$ cat src/rtl/act_unit_sched.sv
// act_unit_sched: issue scheduler in front of a shared softplus/exp unit.
// Two request ports (softplus, exp) are arbitrated round-robin onto one
// registered issue stream. Per-mode credits bound inflight + buffered results
// to FIFO_DEPTH, so a result FIFO can never overflow. A flush drains
// outstanding work without clearing the FIFOs. Results that arrive with nothing
// in flight raise a sticky error and are dropped.
// Optional build macro: ACT_UNIT_SCHED_STATS_EN adds issue/stall counters.
//
// Handshake rule for every stream: a transfer happens on a rising clock edge
// where valid and ready are both high. The source holds valid and data stable
// until that edge. Ready never depends on the same port's valid in the same
// cycle.

// Per-mode result FIFO. The head word is presented as soon as it is stored.
module act_unit_sched_fifo #(
  parameter int DW    = 16,
  parameter int DEPTH = 8,
  parameter int CW    = $clog2(DEPTH) + 1
) (
  input  logic          clk,
  input  logic          rst,
  input  logic          push,
  input  logic [DW-1:0] din,
  input  logic          pop,
  output logic          valid,
  output logic [DW-1:0] dout,
  output logic [CW-1:0] count
);
  localparam int AW = $clog2(DEPTH);

  logic [DW-1:0] mem [DEPTH];
  logic [AW-1:0] wr_ptr;
  logic [AW-1:0] rd_ptr;
  logic          do_pop;
  logic          do_push;

  assign do_pop  = pop && (count != '0);
  assign do_push = push && ((count != CW'(DEPTH)) || do_pop);

  // Storage array; contents need no reset because count gates the output.
  always_ff @(posedge clk) begin
    if (do_push) mem[wr_ptr] <= din;
  end

  // Pointers and occupancy; push together with pop leaves count unchanged.
  always_ff @(posedge clk or posedge rst) begin
    if (rst) begin
      wr_ptr <= '0;
      rd_ptr <= '0;
      count  <= '0;
    end else begin
      if (do_push) wr_ptr <= wr_ptr + 1'b1;
      if (do_pop)  rd_ptr <= rd_ptr + 1'b1;
      case ({do_push, do_pop})
        2'b10:   count <= count + 1'b1;
        2'b01:   count <= count - 1'b1;
        default: ;
      endcase
    end
  end

  assign valid = (count != '0);
  assign dout  = valid ? mem[rd_ptr] : '0;
endmodule

module act_unit_sched #(
  parameter int DW         = 16,
  parameter int FIFO_DEPTH = 8
) (
  input  logic          clk,
  input  logic          rst,
  input  logic          sp_valid_i,
  input  logic [DW-1:0] sp_x_i,
  output logic          sp_ready_o,
  input  logic          ex_valid_i,
  input  logic [DW-1:0] ex_x_i,
  output logic          ex_ready_o,
  output logic          act_valid_o,
  output logic          act_mode_o,
  output logic [DW-1:0] act_x_o,
  input  logic [DW-1:0] act_y_s_i,
  input  logic          act_valid_s_i,
  input  logic [DW-1:0] act_y_e_i,
  input  logic          act_valid_e_i,
  output logic          sp_valid_o,
  output logic [DW-1:0] sp_y_o,
  input  logic          sp_ready_i,
  output logic          ex_valid_o,
  output logic [DW-1:0] ex_y_o,
  input  logic          ex_ready_i,
  input  logic          flush_i,
  output logic          flush_done_o,
  output logic          err_o,
  output logic          dbg_state_o
`ifdef ACT_UNIT_SCHED_STATS_EN
  ,
  output logic [31:0]   stat_sp_issued_o,
  output logic [31:0]   stat_ex_issued_o,
  output logic [31:0]   stat_stall_o
`endif
);
  localparam int CW = $clog2(FIFO_DEPTH) + 1;
  localparam logic [CW:0] DEPTH_S = (CW + 1)'(FIFO_DEPTH);

  typedef enum logic {
    ST_RUN   = 1'b0,
    ST_DRAIN = 1'b1
  } state_t;

  state_t        state;
  state_t        state_nxt;
  logic          run;
  logic [CW-1:0] infl_sp;
  logic [CW-1:0] infl_ex;
  logic [CW-1:0] cnt_sp;
  logic [CW-1:0] cnt_ex;
  logic          cred_sp;
  logic          cred_ex;
  logic          prio_sp;   // 1: softplus wins the next contested cycle
  logic          acc_sp;
  logic          acc_ex;
  logic          ret_sp;
  logic          ret_ex;
  logic          spur;

  // A mode has credit while inflight plus buffered results leave FIFO room.
  assign cred_sp = ({1'b0, infl_sp} + {1'b0, cnt_sp}) < DEPTH_S;
  assign cred_ex = ({1'b0, infl_ex} + {1'b0, cnt_ex}) < DEPTH_S;

  // Flush FSM: RUN grants, DRAIN waits for all inflight work to return.
  always_comb begin
    state_nxt    = state;
    run          = 1'b0;
    flush_done_o = 1'b0;
    case (state)
      ST_RUN: begin
        run = 1'b1;
        if (flush_i) state_nxt = ST_DRAIN;
      end
      ST_DRAIN: begin
        if ((infl_sp == '0) && (infl_ex == '0)) begin
          state_nxt    = ST_RUN;
          flush_done_o = 1'b1;
        end
      end
      default: state_nxt = ST_RUN;
    endcase
  end

  // State register.
  always_ff @(posedge clk or posedge rst) begin
    if (rst) state <= ST_RUN;
    else     state <= state_nxt;
  end

  assign dbg_state_o = (state == ST_DRAIN);

  // Round-robin ready: a port loses only when the other port is requesting
  // with credit and currently holds priority.
  always_comb begin
    sp_ready_o = !rst && run && cred_sp && (!(ex_valid_i && cred_ex) || prio_sp);
    ex_ready_o = !rst && run && cred_ex && (!(sp_valid_i && cred_sp) || !prio_sp);
  end

  assign acc_sp = sp_valid_i && sp_ready_o;
  assign acc_ex = ex_valid_i && ex_ready_o;
  assign ret_sp = act_valid_s_i && (infl_sp != '0);
  assign ret_ex = act_valid_e_i && (infl_ex != '0);
  assign spur   = (act_valid_s_i && (infl_sp == '0)) ||
                  (act_valid_e_i && (infl_ex == '0));

  // Registered issue stream to the shared unit.
  always_ff @(posedge clk or posedge rst) begin
    if (rst) begin
      act_valid_o <= 1'b0;
      act_mode_o  <= 1'b0;
      act_x_o     <= '0;
    end else begin
      act_valid_o <= acc_sp || acc_ex;
      if (acc_sp) begin
        act_mode_o <= 1'b1;
        act_x_o    <= sp_x_i;
      end else if (acc_ex) begin
        act_mode_o <= 1'b0;
        act_x_o    <= ex_x_i;
      end
    end
  end

  // Priority passes to the mode that was not just granted.
  always_ff @(posedge clk or posedge rst) begin
    if (rst)         prio_sp <= 1'b1;
    else if (acc_sp) prio_sp <= 1'b0;
    else if (acc_ex) prio_sp <= 1'b1;
  end

  // Inflight counters: grant adds, matching return removes, both cancel.
  always_ff @(posedge clk or posedge rst) begin
    if (rst) begin
      infl_sp <= '0;
      infl_ex <= '0;
    end else begin
      case ({acc_sp, ret_sp})
        2'b10:   infl_sp <= infl_sp + 1'b1;
        2'b01:   infl_sp <= infl_sp - 1'b1;
        default: ;
      endcase
      case ({acc_ex, ret_ex})
        2'b10:   infl_ex <= infl_ex + 1'b1;
        2'b01:   infl_ex <= infl_ex - 1'b1;
        default: ;
      endcase
    end
  end

  // Sticky error on any result that has no matching outstanding request.
  always_ff @(posedge clk or posedge rst) begin
    if (rst)       err_o <= 1'b0;
    else if (spur) err_o <= 1'b1;
  end

  act_unit_sched_fifo #(.DW(DW), .DEPTH(FIFO_DEPTH), .CW(CW)) u_sp_fifo (
    .clk   (clk),
    .rst   (rst),
    .push  (ret_sp),
    .din   (act_y_s_i),
    .pop   (sp_ready_i),
    .valid (sp_valid_o),
    .dout  (sp_y_o),
    .count (cnt_sp)
  );

  act_unit_sched_fifo #(.DW(DW), .DEPTH(FIFO_DEPTH), .CW(CW)) u_ex_fifo (
    .clk   (clk),
    .rst   (rst),
    .push  (ret_ex),
    .din   (act_y_e_i),
    .pop   (ex_ready_i),
    .valid (ex_valid_o),
    .dout  (ex_y_o),
    .count (cnt_ex)
  );

`ifdef ACT_UNIT_SCHED_STATS_EN
  logic stall;
  assign stall = (sp_valid_i && !acc_sp) || (ex_valid_i && !acc_ex);

  // Free-running wrap-around statistics; flush leaves them untouched.
  always_ff @(posedge clk or posedge rst) begin
    if (rst) begin
      stat_sp_issued_o <= '0;
      stat_ex_issued_o <= '0;
      stat_stall_o     <= '0;
    end else begin
      if (acc_sp) stat_sp_issued_o <= stat_sp_issued_o + 32'd1;
      if (acc_ex) stat_ex_issued_o <= stat_ex_issued_o + 32'd1;
      if (stall)  stat_stall_o     <= stat_stall_o + 32'd1;
    end
  end
`endif
endmodule

$ cat config.mk
export PLATFORM = asap7
export DESIGN_NAME = act_unit_sched
export DESIGN_NICKNAME = d
export VERILOG_FILES = /design/src/rtl/act_unit_sched.sv
export SDC_FILE = /design/constraint.sdc
export NUM_CORES = 1
export LEC_CHECK = 0
export BUFFER_PORTS_ARGS = -buffer_cell BUFx3_ASAP7_75t_R
export CORE_MARGIN = 1
export CORE_UTILIZATION = 40
export CORNER = BC
export DETAILED_ROUTE_END_ITERATION = 8
export HOLD_SLACK_MARGIN = 10.0
export PLACE_DENSITY = 0.6
export SLEW_MARGIN = 20
export SYNTH_ARGS = -nofsm -noshare
export SYNTH_HDL_FRONTEND = slang
export SYNTH_SLANG_ARGS = --single-unit
$ cat constraint.sdc
# times in ps, capacitances in fF
create_clock -name clk -period 409 [get_ports clk]
set_input_delay 81.8 -clock clk [delete_from_list [all_inputs] [get_ports clk]]
set_output_delay 81.8 -clock clk [all_outputs]
set_load 0.5 [all_outputs]
# Word level (Yosys, flattened, before mapping)
# Memories as Yosys holds them, arrays and structs flattened.
# Cells that the tools add are included.
dict set report word_totals {
  reg_bits 49
  mem_bits_rw 256
  input_bits 73
  memories 2
}
# name words word_bits rd rd_clocked_by_memory_dff write_ports line
set mem_list {}
lappend mem_list {u_ex_fifo.mem 8 16 1 0 1 31} ;# logic [DW-1:0] mem [DEPTH];
lappend mem_list {u_sp_fifo.mem 8 16 1 0 1 31}
dict set report op_classes {
  addsub 14
  magnitude_cmp 2
  eq_ne 10
  n_mux 22
  bitwise 1
  reduce_logical 39
}
# operator count
set ops {}
lappend ops {{16-bit 2-to-1 mux} 4}
lappend ops {{4-bit case mux with 2 select lines} 4}
lappend ops {{1-bit logical AND} 18}
lappend ops {{4-bit by 1-bit adder with 4-bit output, second input constant} 4}
lappend ops {{4-bit nonzero test} 4}
lappend ops {{4-bit by 1-bit subtractor with 4-bit output, second input constant} 4}
lappend ops {{1-bit 2-to-1 mux} 13}
lappend ops {{3-bit by 1-bit adder with 3-bit output, second input constant} 4}
lappend ops {{4-bit by 4-bit adder with 5-bit output} 2}
lappend ops {{5-bit by 4-bit less-than comparator with 1-bit output, second input constant} 2}
lappend ops {{2-bit nonzero test} 5}
lappend ops {{2-bit by 1-bit == test with 1-bit output, second input constant} 4}
lappend ops {{2-bit == test, second input constant} 4}
lappend ops {{4-bit zero test} 2}
lappend ops {{4-bit inequality test, second input constant} 2}
lappend ops {{1-bit logical OR} 6}
lappend ops {{1-bit zero test} 4}
lappend ops {{1-bit case mux with 2 select lines} 1}
lappend ops {{1-bit NOT} 1}

# Depth between registers and ports, before layout
# Gate-level depths: netlist of the first run.
dict set report logic_depth {
  ltp_word 9
  ltp_mapped 13
  mapped_depth_nobuf 10
}

# By module
# From an unflattened synthesis of the first run, not the netlist that was laid out.
dict set report hier_totals {
  hier_cells 1773
  area_unflattened_um2 231.137
}
# mod instances cells_per_inst area_each_um2 seq_area_each_um2
set by_module_without_submodules {}
lappend by_module_without_submodules {act_unit_sched_fifo 2 797 102.220 41.116}
lappend by_module_without_submodules {act_unit_sched 1 179 26.696 10.993}

# Least setup slack after synthesis of the first run
# Ideal clock, no wire load.
dict set report synth_path {
  path_kind {input to register}
  from {input rst}
  to {register infl_ex[2]}
  setup_time_ps 5.9
  t_arrival_ps 411.6
  required_ps 403.1
  path_slack_ps -8.5
  stages 11
  path_buffers 1
  path_cell_list {INVx1 > AND3x1 > AND2x4 > NAND2x2 > BUFx4f > AND2x2 > FAx1 > INVx1 > OR3x1 > AO32x1 > OA211x2}
}
dict set report synth_between {
  elab_chain_cells 7
  elab_cells_between_ends 9
  cone_classes {eq/ne: 2; mux: 1; reduce/logical: 6}
}
# element line
set synth_lines {}
lappend synth_lines {{start, declared} 71} ;# input logic rst,
lappend synth_lines {{1-bit zero test (no source line) (*)} -}
lappend synth_lines {{1-bit logical AND (*) (3 in series)} 162} ;# ex_ready_o = !rst && run && cred_ex && (!(sp_valid_i && cred_sp) || !prio_sp);
lappend synth_lines {{1-bit logical AND (*)} 166} ;# assign acc_ex = ex_valid_i && ex_ready_o;
lappend synth_lines {{2-bit by 1-bit == test with 1-bit output or 2-bit == test (tied branches)} 208} ;# case ({acc_ex, ret_ex})
lappend synth_lines {{4-bit case mux with 2 select lines or 2-bit nonzero test (tied branches)} -}
lappend synth_lines {{end signal, assigned} 209} ;# 2'b10: infl_ex <= infl_ex + 1'b1;
lappend synth_lines {{end signal, assigned} 210} ;# 2'b01: infl_ex <= infl_ex - 1'b1;
lappend synth_lines {{end, declared} 114} ;# logic [CW-1:0] infl_ex;
# Every way passes the cells marked *; elsewhere a longest branch is shown, timed or not.
# A chain may end at the register's enable or synchronous reset.

# Worst setup path after layout of the first run
dict set report layout_path {
  from {register u_ex_fifo.rd_ptr[0]}
  to {output ex_y_o[2]}
}
dict set report layout_between {
  elab_chain_cells 2
}
# element line
set layout_lines {}
lappend layout_lines {{start, declared} 33} ;# logic [AW-1:0] rd_ptr;
lappend layout_lines {{start signal, assigned} 53} ;# if (do_pop) rd_ptr <= rd_ptr + 1'b1;
lappend layout_lines {{memory read 8 x 16 bit} -}
lappend layout_lines {{16-bit 2-to-1 mux} 63} ;# assign dout = valid ? mem[rd_ptr] : '0;
lappend layout_lines {{end, declared} 89} ;# output logic [DW-1:0] ex_y_o,
# Every way passes these cells.

==> results of run 1 <==
==> final cells by class <==
class                           instances  area [sq um]  area share (%)
Inverter                              186          8.18            3.51
Timing Repair Buffer                  147          13.2            5.66
Clock inverter                          4         0.306           0.131
Clock buffer                           26          6.63            2.84
Multi-Input combinational cell       1046           105            44.8
Tap cell                              170          4.96            2.13
Sequential cell                       305          93.2            40.0
Tie cell                               49          2.14           0.919
==> synthesized netlist by cell type (3+ instances only) <==
master                   count  share of area (%)
NOR2x1_ASAP7_75t_R          84                3.4
DFFASRHQNx1_ASAP7_75t_R     49                8.6
AND3x1_ASAP7_75t_R          43                1.7
DFFHQNx1_ASAP7_75t_R       256                 34
OR2x2_ASAP7_75t_R            5               0.20
XNOR2x2_ASAP7_75t_R         11               0.81
OA211x2_ASAP7_75t_R        134                7.2
AND4x2_ASAP7_75t_R           8               0.43
FAx1_ASAP7_75t_R             5               0.47
AO32x1_ASAP7_75t_R           7               0.38
NAND2x1_ASAP7_75t_R        316                 13
OAI21x1_ASAP7_75t_R          5               0.27
OR4x2_ASAP7_75t_R            9               0.48
OR4x1_ASAP7_75t_R           10               0.47
BUFx6f_ASAP7_75t_R          20                1.3
BUFx4f_ASAP7_75t_R           3               0.16
AND2x2_ASAP7_75t_R           9               0.36
BUFx2_ASAP7_75t_R           72                2.4
AND4x1_ASAP7_75t_R           5               0.24
BUFx3_ASAP7_75t_R           23               0.93
AO211x2_ASAP7_75t_R          6               0.65
OA222x2_ASAP7_75t_R         16                1.3
AO21x1_ASAP7_75t_R          90                3.6
OA21x2_ASAP7_75t_R         183                8.6
INVx1_ASAP7_75t_R          185                3.7
OR3x1_ASAP7_75t_R           75                3.0
NAND2x2_ASAP7_75t_R          4               0.27
NAND3x1_ASAP7_75t_R          3               0.22
==> power groups by stage <==
stage | Clock, mW | Combinational [mW] | Sequential, mW
3_3_place_gp | 0 | 3.03 | 2.53
5_1_grt | 0.902 | 3.19 | 2.53
2_1_floorplan | 0 | 2.69 | 2.45
3_5_place_dp | 0 | 3.04 | 2.53
6_report | 0.857 | 3.04 | 2.49
4_1_cts | 0.873 | 3.05 | 2.50
==> metrics by stage <==
step / hold WS [ps] / utilization (%) / power (mW) / area, sq um / instances
global placement: 44.9 / 42.5 / 5.55 / 226 / 1903
global route: 18.1 / 43.8 / 6.62 / 233 / 1933
CTS: 17.7 / 43.8 / 6.42 / 233 / 1933
floorplan: 43.9 / - / 5.14 / 219 / 1704
finish: 22.4 / 43.8 / 6.39 / 233 / 1933
detailed placement: 44.7 / 42.5 / 5.57 / 226 / 1903
==> how the worst max path moves through the flow <==
stage	start	end	slack (ps)	cells after the start
after floorplan	rst	infl_ex[2]	54	11
after global placement	u_ex_fifo.count[2]	infl_sp[1]	82	10
after detailed placement	u_ex_fifo.count[2]	infl_sp[1]	79	10
after CTS	u_ex_fifo.rd_ptr[1]	ex_y_o[5]	37	5
after global routing	u_ex_fifo.rd_ptr[1]	ex_y_o[5]	22	5
final	u_ex_fifo.rd_ptr[0]	ex_y_o[2]	32	5
==> logic make-up (layout without fill, tap and decap cells) <==
family,Yosys count,count (layout),synth area share [%]
fa+ha+maj,5,5,0.471
xor+xnor,12,12,0.889
flops,305,305,43.1
other cells,1,49,0.0202
compound gates,448,448,22.6
simple gates,581,581,24.3
buf+inv,304,363,8.63
==> registers in the layout, indices dropped and copies added (netlist names), 3 cells and up <==
| register | count |
|---|---|
| u_ex_fifo.mem | 128 |
| u_ex_fifo.rd_ptr | 3 |
| act_x_o | 16 |
| u_ex_fifo.wr_ptr | 3 |
| u_sp_fifo.wr_ptr | 3 |
| infl_ex | 4 |
| infl_sp | 4 |
| u_sp_fifo.rd_ptr | 3 |
| u_ex_fifo.count | 4 |
| u_sp_fifo.mem | 128 |
| u_sp_fifo.count | 4 |
==> worst reg2reg max path, delay by kind of cell (launching register included) <==
kind,cells,stage delay (ps)
AO/OA/AOI/OAI,3,86
adder cells (fa/ha/maj),1,37
buffers and inverters,1,13
flip-flops,1,67
AND/OR/NAND/NOR,5,120
==> per-layer routing <==
| layer | track usage [%] | vias up |
|---|---|---|
| M7 | 0 | - |
| M6 | 0 | 0 |
| M5 | 1.58 | 0 |
| M4 | 3.02 | 101 |
| M3 | 15.4 | 636 |
| M2 | 19.6 | 7921 |
| M1 | - | 5660 |
==> load_flow_metrics.sql, run 1 <==
INSERT INTO impl_metrics (metric_group, metric, value, unit) VALUES
('outcome', 'run_status', 'finished, final reports clean', ''),
('clocking', 'cts.path.max_buffers', '3', ''),
('cells_and_area', 'drive_above_1_share', '32.6', '%'),
('global_route', 'grt.total_usage', '8.10', '%'),
('timing', 'slew-limit-headroom', '49.9', '%'),
('yosys', 'synth_flop_cell', 'DFFHQNx1_ASAP7_75t_R', ''),
('timing', 'skew_final', '7.66', 'ps'),
('route', 'routed_wl', '4400', 'microns'),
('clocking', 'worstSkewPairLatency', '68', 'ps'),
('global_route', 'grt_pass1_vias', '12700', ''),
('timing', 'hold_violations', '0', ''),
('clocking', 'cts_tree', 'built', ''),
('route', 'drt-pass1-iter-count', '4', ''),
('route', 'detail_route.iter0.violations', '257', ''),
('timing', 'timing.final.ws_setup', '32.0', 'ps'),
('timing', 'finalWorstPathRequiredPeriod', '377', 'ps'),
('yosys', 'netlist_area', '217', 'sq um'),
('floorplanning', 'floorplan.initialDensity', '40.6', '%'),
('flow_run', 'timing.max_cap.violations', '0', ''),
('global_route', 'global_route.overflow_total', '0', ''),
('worst_setup_path', 'worst_setup_sp_type', 'flop', ''),
('placed_design', 'hpwlAfterDp', '2670', 'microns'),
('worst_setup_path', 'max_stage_delay', '81', 'ps'),
('worst_setup_path', 'cp_top_family', 'flip-flops', ''),
('timing', 'setup_viol_count_final', '0', ''),
('hold_path', 'timing.hold.worst_endpoint', 'dbg_state_o', ''),
('clocking', 'clk_root_buffer_cell', 'BUFx8_ASAP7_75t_R', ''),
('floorplanning', 'core_area', '533', 'sq um'),
('floorplanning', 'fp.dieArea', '638', 'sq um'),
('clocking', 'cts_post_setup_buffers_inserted', '0', ''),
('route', 'highest-signal-layer', 'M5', ''),
('clocking', 'numCtsBuffers', '18', ''),
('power', 'power_density', '27400', 'nW/um^2'),
('route', 'wl_m2', '1860', 'microns'),
('power', 'clkPwrFrac', '13.4', '%'),
('worst_setup_path', 'rr_worst_depth', '10', ''),
('yosys', 'synth_seq_area_share', '43.1', '%'),
('cells_and_area', 'finish.net_count', '1831', ''),
('worst_setup_path', 'worst_ep_arrival_time', '295', 'ps'),
('cells_and_area', 'area_growth', '7.71', '%'),
('clocking', 'cts_num_sinks', '305', ''),
('timing', 'max_freq', '2650', 'MHz'),
('yosys', 'synth_cell_type_count', '44', ''),
('floorplanning', 'die_x', '25.3', 'microns'),
('worst_setup_path', 'rr_endpoint', 'infl_sp[1]', ''),
('route', 'drtAntennaViolNets', '0', ''),
('route', 'routed_via_density', '7.41', ''),
('power', 'p_int', '4.24', 'mW'),
('yosys', 'async_flop_share', '16.1', '%'),
('cells_and_area', 'antenna-diode-count', '0', ''),
('power', 'power_switching', '2.15', 'mW'),
('hold_path', 'min_delay_path_depth', '3', ''),
('cells_and_area', 'n_fill_cell', '2637', ''),
('route', 'avg_wl_per_cell', '2.28', 'microns'),
('route', 'dr_wl_m4', '429', 'microns'),
('route', 'drcViolationCount', '0', ''),
('power', 'switching_share', '33.7', '%'),
('clocking', 'postCtsHoldBufs', '0', ''),
('worst_setup_path', 'crit_path_top_delay_cell', 'DFFASRHQNx1_ASAP7_75t_R', ''),
('worst_setup_path', 'timing.critical_path.buf_inv', '2', ''),
('worst_setup_path', 'worst_ep_required_time', '327', 'ps'),
('worst_setup_path', 'crit_path_max_fanout', '36', ''),
('yosys', 'syn_area_per_cell', '0.131', 'sq um'),
('clocking', 'clkTransAtPathRegs', '16', 'ps'),
('worst_setup_path', 'cp-end-kind', 'output pin', ''),
('power', 'power.static_leakage', '141', 'nW'),
('yosys', 'post_synthesis_register_bit_count', '305', ''),
('clocking', 'htree_levels', '1', ''),
('timing', 'final_min_period_over_clock_period', '92.2', '%'),
('timing', 'rsz_0062_raised_after_global_routing', 'no', ''),
('clocking', 'cts_repair_resize_count', '0', '');
(Power assumes the default switching activity.)
==> run 2: changes to the inputs <==
CTS_CLUSTER_SIZE = 30   (was default)
MAX_ROUTING_LAYER = M5   (was default)
==> run 2 against run 1 <==
Count of clock-buffer cells in the layout grew 2. Global-route usage up 2.5 points. Routed wire length rose by 0.64%. Cell count up 0.10%. Power increased by 0.63%. Sequential share of layout area decreased by 0.14 points. Sequential power is essentially flat. Clock power up 5.4%. Register-to-register slack better by 3 ps. Combinational power is essentially flat. Critical path type unchanged.
==> load_flow_metrics.sql, run 2 (synthesis gave the netlist of run 1 again) <==
INSERT INTO impl_metrics (metric_group, metric, value, unit) VALUES
('clocking', 'clkTransAtPathRegs', '15', 'ps'),
('placed_design', 'hpwlAfterDp', '2670', 'microns'),
('worst_setup_path', 'worst_ep_required_time', '327', 'ps'),
('worst_setup_path', 'rr_worst_depth', '10', ''),
('worst_setup_path', 'crit_path_max_fanout', '48', ''),
('timing', 'slew-limit-headroom', '52.1', '%'),
('floorplanning', 'fp.dieArea', '638', 'sq um'),
('worst_setup_path', 'rr_endpoint', 'infl_sp[2]', ''),
('global_route', 'grt_first_pass_wirelength', '6830', 'microns'),
('global_route', 'grt.total_usage', '10.6', '%'),
('flow_run', 'timing.max_cap.violations', '0', ''),
('clocking', 'cts.path.max_buffers', '3', ''),
('worst_setup_path', 'worst_setup_sp_type', 'flop', ''),
('hold_path', 'min_delay_path_depth', '3', ''),
('clocking', 'cts_repair_resize_count', '0', ''),
('floorplanning', 'die_x', '25.3', 'microns'),
('placed_design', 'routabilityCongestion', '0.598', ''),
('cells_and_area', 'largestRegisters', 'u_ex_fifo.mem: 128 flops, u_sp_fifo.mem: 128 flops, act_x_o: 16 flops', ''),
('global_route', 'grt_max_degree', '53', ''),
('timing', 'max_freq', '2680', 'MHz'),
('clocking', 'worstSkewPairLatency', '69', 'ps'),
('power', 'power_density', '27500', 'nW/um^2'),
('worst_setup_path', 'path_class', 'reg2out', ''),
('floorplanning', 'design.portCount', '130', ''),
('worst_setup_path', 'timing.critical_path.buf_inv', '2', ''),
('power', 'switching_share', '33.7', '%'),
('placed_design', 'portBuffers', '129', ''),
('route', 'dr_wl_m4', '391', 'microns'),
('clocking', 'cts_tree', 'built', ''),
('route', 'routed_wl', '4430', 'microns'),
('clocking', 'cts_post_setup_buffers_inserted', '0', ''),
('global_route', 'global_route.overflow_total', '0', ''),
('hold_path', 'timing.hold.worst.start', 'flush_i', ''),
('timing', 'worstMarginPinSlew', '153', 'ps'),
('worst_setup_path', 'cp_top_family', 'flip-flops', ''),
('cells_and_area', 'seqCellArea', '93.2', 'sq um'),
('timing', 'skew_final', '7.20', 'ps'),
('route', 'routed_via_density', '7.42', ''),
('hold_path', 'hp-class', 'in2reg', ''),
('worst_setup_path', 'max_stage_delay', '73', 'ps'),
('route', 'detail_route.iter0.violations', '319', ''),
('power', 'p_int', '4.26', 'mW'),
('route', 'drcViolationCount', '0', ''),
('timing', 'hold_violations', '0', ''),
('power', 'sequentialPowerShare', '38.8', '%'),
('cells_and_area', 'layout.cells.most_common_list', 'NAND2x1_ASAP7_75t_R, DFFHQNx1_ASAP7_75t_R, INVx1_ASAP7_75t_R', ''),
('timing', 'setup_total_negative_slack', '0', 'ps'),
('clocking', 'numCtsBuffers', '18', ''),
('timing', 'final_min_period_over_clock_period', '91.2', '%'),
('worst_setup_path', 'critical_path.cell_chain', 'BUFx6f -> NAND2x1 -> OA211x2 -> OR3x1 -> AND3x1 -> BUFx3', ''),
('cells_and_area', 'final_util', '43.9', '%'),
('route', 'vias', '14400', ''),
('floorplanning', 'chip_height', '25.3', 'microns'),
('hold_path', 'timing.hold.worst_endpoint', 'dbg_state_o', ''),
('route', 'route.m3.wl', '2030', 'microns'),
('timing', 'finalWorstPathRequiredPeriod', '373', 'ps'),
('worst_setup_path', 'r2r_setup_slack', '76', 'ps'),
('outcome', 'run_status', 'finished, final reports clean', ''),
('timing', 'timing_max_transition_violations_final', '0', ''),
('clocking', 'postCtsHoldBufs', '0', ''),
('timing', 'rsz_0062_raised_after_global_routing', 'no', ''),
('floorplanning', 'std_cell_rows', '85', ''),
('global_route', 'grt_pass1_vias', '12800', ''),
('worst_setup_path', 'crit-reg2reg-launch', 'u_ex_fifo.count[2]', ''),
('power', 'power_switching', '2.17', 'mW'),
('floorplanning', 'core_area', '533', 'sq um'),
('cells_and_area', 'multi_input_area', '105', 'sq um'),
('clocking', 'cts_num_sinks', '305', ''),
('clocking', 'htree_levels', '1', ''),
('clocking', 'clk_root_buffer_cell', 'BUFx8_ASAP7_75t_R', ''),
('worst_setup_path', 'cp-end-kind', 'output pin', ''),
('route', 'avg_wl_per_cell', '2.29', 'microns'),
('cells_and_area', 'antenna-diode-count', '0', ''),
('floorplanning', 'floorplan.initialDensity', '40.6', '%'),
('route', 'drtAntennaViolNets', '0', ''),
('worst_setup_path', 'crit_path_top_delay_cell', 'DFFASRHQNx1_ASAP7_75t_R', ''),
('cells_and_area', 'area_growth', '8.10', '%'),
('cells_and_area', 'drive_above_1_share', '32.7', '%'),
('power', 'clkPwrFrac', '14.0', '%'),
('power', 'ir_worst_vdd', '6410', 'uV'),
('cells_and_area', 'n_fill_cell', '2551', ''),
('power', 'power.combinational.fraction', '47.1', '%'),
('route', 'drt-pass1-iter-count', '4', ''),
('cells_and_area', 'finish.net_count', '1831', ''),
('worst_setup_path', 'worst_ep_arrival_time', '291', 'ps'),
('cells_and_area', 'most_frequent_standard_cell_in_the_layout_excluding_fill_and_tap_cells', 'NAND2x1_ASAP7_75t_R', ''),
('timing', 'setup_viol_count_final', '0', ''),
('route', 'wl_m2', '1910', 'microns'),
('power', 'power.static_leakage', '142', 'nW');
-- run 2: worst max path at each step --
| stage | start | endpoint | slack, ps | cells past startpoint |
|---|---|---|---|---|
| after CTS | u_ex_fifo.rd_ptr[1] | ex_y_o[5] | 31 | 5 |
| after global placement | u_ex_fifo.count[2] | infl_sp[1] | 83 | 10 |
| after detailed placement | u_ex_fifo.count[2] | infl_sp[1] | 80 | 10 |
| final | u_sp_fifo.rd_ptr[0] | sp_y_o[7] | 36 | 6 |
| after floorplan | rst | infl_ex[2] | 54 | 11 |
| after global routing | u_ex_fifo.rd_ptr[1] | ex_y_o[5] | 22 | 5 |
-- run 2: through the flow --
step / total power [mW] / setup WS (ps) / area (sq um) / hold WS, ps / std cells
global placement: 5.55 / 82.8 / 226 / 44.9 / 1903
floorplan: 5.14 / 54.3 / 219 / 43.9 / 1704
detailed placement: 5.57 / 80.2 / 226 / 44.7 / 1903
CTS: 6.46 / 31.4 / 234 / 20.4 / 1935
finish: 6.43 / 35.9 / 234 / 22.8 / 1935
global route: 6.66 / 22.3 / 234 / 18.8 / 1935
-- run 2: tightest hold or removal path: stages --
cell and delay, ps:
BUFx3_ASAP7_75t_R 10, INVx1_ASAP7_75t_R 6, AOI21x1_ASAP7_75t_R 7
-- run 2: final cells by class --
| class | count | share of cell area, % |
|---|---|---|
| clock buffer | 28 | 3.01 |
| clock inverter | 4 | 0.336 |
| inverter | 186 | 3.49 |
| multi-input combinational | 1046 | 44.7 |
| sequential | 305 | 39.8 |
| tap | 170 | 2.12 |
| tie | 49 | 0.916 |
| timing repair buffer | 147 | 5.62 |
-- run 2: power groups by stage --
stage                     combinational, mW  sequential (mW)  clock, mW
after floorplan                        2.69             2.45          0
after global placement                 3.02             2.53          0
after CTS                              3.05             2.50      0.917
final                                  3.03             2.50      0.903
after global routing                   3.18             2.53      0.945
after detailed placement               3.03             2.54          0
-- run 2: layer usage --
metal  part of all wire (%)  global-route usage [%]  vias up
M2                       43                    20.2     8014
M4                      8.8                    2.62       88
M7                        0                       -        -
M3                       46                    15.6      595
M5                      2.3                    1.52        0
M6                        0                       -        0
M1                        -                       -     5663
==> run 3: changes to the inputs <==
REMOVE_ABC_BUFFERS = 1   (was default)
==> run 3 against run 2 <==
Critical path depth unchanged. Clock power up 2%. Power up 0.15%. Largest power group unchanged. Count of clock-buffer cells in the layout up 1. Maximum frequency down 1.9%. Routed wire length down 4.8%. Via count down 0.91%. Global-route usage down 0.47 points. Setup slack worse by 7.3 ps. Core utilization about the same. Sequential power about the same. Die area unchanged.
==> load_flow_metrics.sql, run 3 (synthesis gave the netlist of run 1 again) <==
INSERT INTO impl_metrics (metric_group, metric, value, unit) VALUES
('global_route', 'grt_max_degree', '45', ''),
('timing', 'finalWorstPathRequiredPeriod', '380', 'ps'),
('cells_and_area', 'final-instance-count-excl-fill', '1936', ''),
('timing', 'skew_final', '8.38', 'ps'),
('power', 'power_density', '27500', 'nW/um^2'),
('cells_and_area', 'antenna-diode-count', '0', ''),
('worst_setup_path', 'worst_setup_sp_type', 'flop', ''),
('placed_design', 'portBuffers', '129', ''),
('cells_and_area', 'largestRegisters', 'u_ex_fifo.mem: 128 flops, u_sp_fifo.mem: 128 flops, act_x_o: 16 flops', ''),
('timing', 'worstMarginPinSlew', '165', 'ps'),
('timing', 'hold_violations', '0', ''),
('clocking', 'postCtsHoldBufs', '0', ''),
('timing', 'max_freq', '2630', 'MHz'),
('placed_design', 'post-place-cells', '1904', ''),
('cells_and_area', 'layout.cells.most_common_list', 'NAND2x1_ASAP7_75t_R, DFFHQNx1_ASAP7_75t_R, INVx1_ASAP7_75t_R', ''),
('outcome', 'run_status', 'finished, final reports clean', ''),
('clocking', 'cts_tree', 'built', ''),
('route', 'drcViolationCount', '0', ''),
('route', 'drt-pass1-iter-count', '4', ''),
('global_route', 'grt_first_pass_wirelength', '6600', 'microns'),
('flow_run', 'timing.max_cap.violations', '0', ''),
('clocking', 'cts_repair_resize_count', '0', ''),
('floorplanning', 'chip_height', '25.3', 'microns'),
('timing', 'setup_viol_count_final', '0', ''),
('cells_and_area', 'most_frequent_standard_cell_in_the_layout_excluding_fill_and_tap_cells', 'NAND2x1_ASAP7_75t_R', ''),
('floorplanning', 'floorplan.initialDensity', '40.6', '%'),
('floorplanning', 'std_cell_rows', '85', ''),
('placed_design', 'routabilityCongestion', '0.583', ''),
('worst_setup_path', 'cp-end-kind', 'output pin', ''),
('floorplanning', 'core_area', '533', 'sq um'),
('clocking', 'clkTransAtPathRegs', '15', 'ps'),
('clocking', 'cts.path.max_buffers', '3', ''),
('floorplanning', 'design.portCount', '130', ''),
('timing', 'rsz_0062_raised_after_global_routing', 'no', ''),
('route', 'avg_wl_per_cell', '2.18', 'microns'),
('clocking', 'htree_levels', '1', ''),
('route', 'drtAntennaViolNets', '0', ''),
('worst_setup_path', 'worst_ep_arrival_time', '299', 'ps'),
('cells_and_area', 'final_util', '44.0', '%'),
('route', 'vias', '14200', ''),
('cells_and_area', 'area_growth', '8.20', '%'),
('floorplanning', 'die_x', '25.3', 'microns'),
('cells_and_area', 'drive_above_1_share', '32.7', '%'),
('route', 'routed_via_density', '7.35', ''),
('timing', 'timing_max_transition_violations_final', '0', ''),
('worst_setup_path', 'worst_ep_required_time', '327', 'ps'),
('route', 'routed_wl', '4220', 'microns'),
('timing', 'final_min_period_over_clock_period', '93.0', '%'),
('cells_and_area', 'finish.net_count', '1832', ''),
('timing', 'slew-limit-headroom', '48.5', '%'),
('worst_setup_path', 'crit_path_max_fanout', '39', ''),
('clocking', 'cts_num_sinks', '305', ''),
('floorplanning', 'fp.dieArea', '638', 'sq um'),
('clocking', 'cts_post_setup_buffers_inserted', '0', ''),
('global_route', 'grt_pass1_vias', '12700', ''),
('global_route', 'grt.total_usage', '10.2', '%'),
('placed_design', 'hpwlAfterDp', '2520', 'microns'),
('power', 'power.static_leakage', '142', 'nW'),
('route', 'detail_route.iter0.violations', '331', ''),
('clocking', 'numCtsBuffers', '18', ''),
('worst_setup_path', 'path_class', 'reg2out', ''),
('clocking', 'clk_root_buffer_cell', 'BUFx8_ASAP7_75t_R', ''),
('power', 'totalPowerFinal', '6.44', 'mW'),
('power', 'ir_worst_vdd', '6580', 'uV'),
('global_route', 'global_route.overflow_total', '0', ''),
('hold_path', 'hp-class', 'in2reg', ''),
('clocking', 'worstSkewPairLatency', '68', 'ps');
[run 3: cell count changes in the layout (fill, tap and decap cells not counted), sizes merged]
cell	change
CKINVDC	-1
BUF	+2
[run 3: per-layer routing]
layer,track usage [%],wire length [microns]
M3,14.4,1870
M4,1.88,297
M7,-,0
M2,20.4,1930
M5,1.61,116
M6,-,0
[run 3: stage by stage]
| stage | worst slack (ps) | hold WS [ps] | TNS, ps | area [sq um] |
|---|---|---|---|---|
| finish | 28.6 | 23.6 | 0 | 234 |
| global route | 14.3 | 20.9 | 0 | 234 |
| CTS | 27.2 | 20.7 | 0 | 234 |
| detailed placement | 53.9 | 44.8 | 0 | 226 |
| global placement | 58.6 | 44.8 | 0 | 226 |
| floorplan | -94.7 | 44.1 | -2956 | 208 |
[run 3: path summary, 6_finish.rpt]
path,cells past startpoint,to,startpoint,slack [ps]
setup / recovery,6,sp_y_o[14],u_sp_fifo.rd_ptr[0],29
hold / removal,3,dbg_state_o,flush_i,24
setup reg to reg,10,infl_sp[2],u_ex_fifo.count[2],75
hold reg to reg,2,u_sp_fifo.mem[3][11],u_sp_fifo.mem[3][11],45
max in group asynchronous,3,prio_sp,rst,282
min in group asynchronous,2,act_x_o[13],rst,25
[run 3: area by class of cell]
| type | instances | area [sq um] |
|---|---|---|
| Clock buffer | 29 | 7.44 |
| Tie cell | 49 | 2.14 |
| Sequential cell | 305 | 93.2 |
| Timing Repair Buffer | 148 | 13.3 |
| Clock inverter | 3 | 0.496 |
| Multi-Input combinational cell | 1046 | 105 |
| Fill cell | 2620 | 299 |
| Inverter | 186 | 8.16 |
| Tap cell | 170 | 4.96 |
[run 3: where the power goes]
part | internal [mW] | switching, mW
combinational | 1.75 | 1.26
sequential | 2.04 | 0.465
clock | 0.512 | 0.411
[run 3: critical path, cell delays in order, from the launching register on]
cell and delay, ps:
DFFASRHQNx1_ASAP7_75t_R 96, BUFx6f_ASAP7_75t_R 39, NAND2x1_ASAP7_75t_R 8, OA211x2_ASAP7_75t_R 26, OR3x1_ASAP7_75t_R 21, AND3x1_ASAP7_75t_R 14, BUFx3_ASAP7_75t_R 13
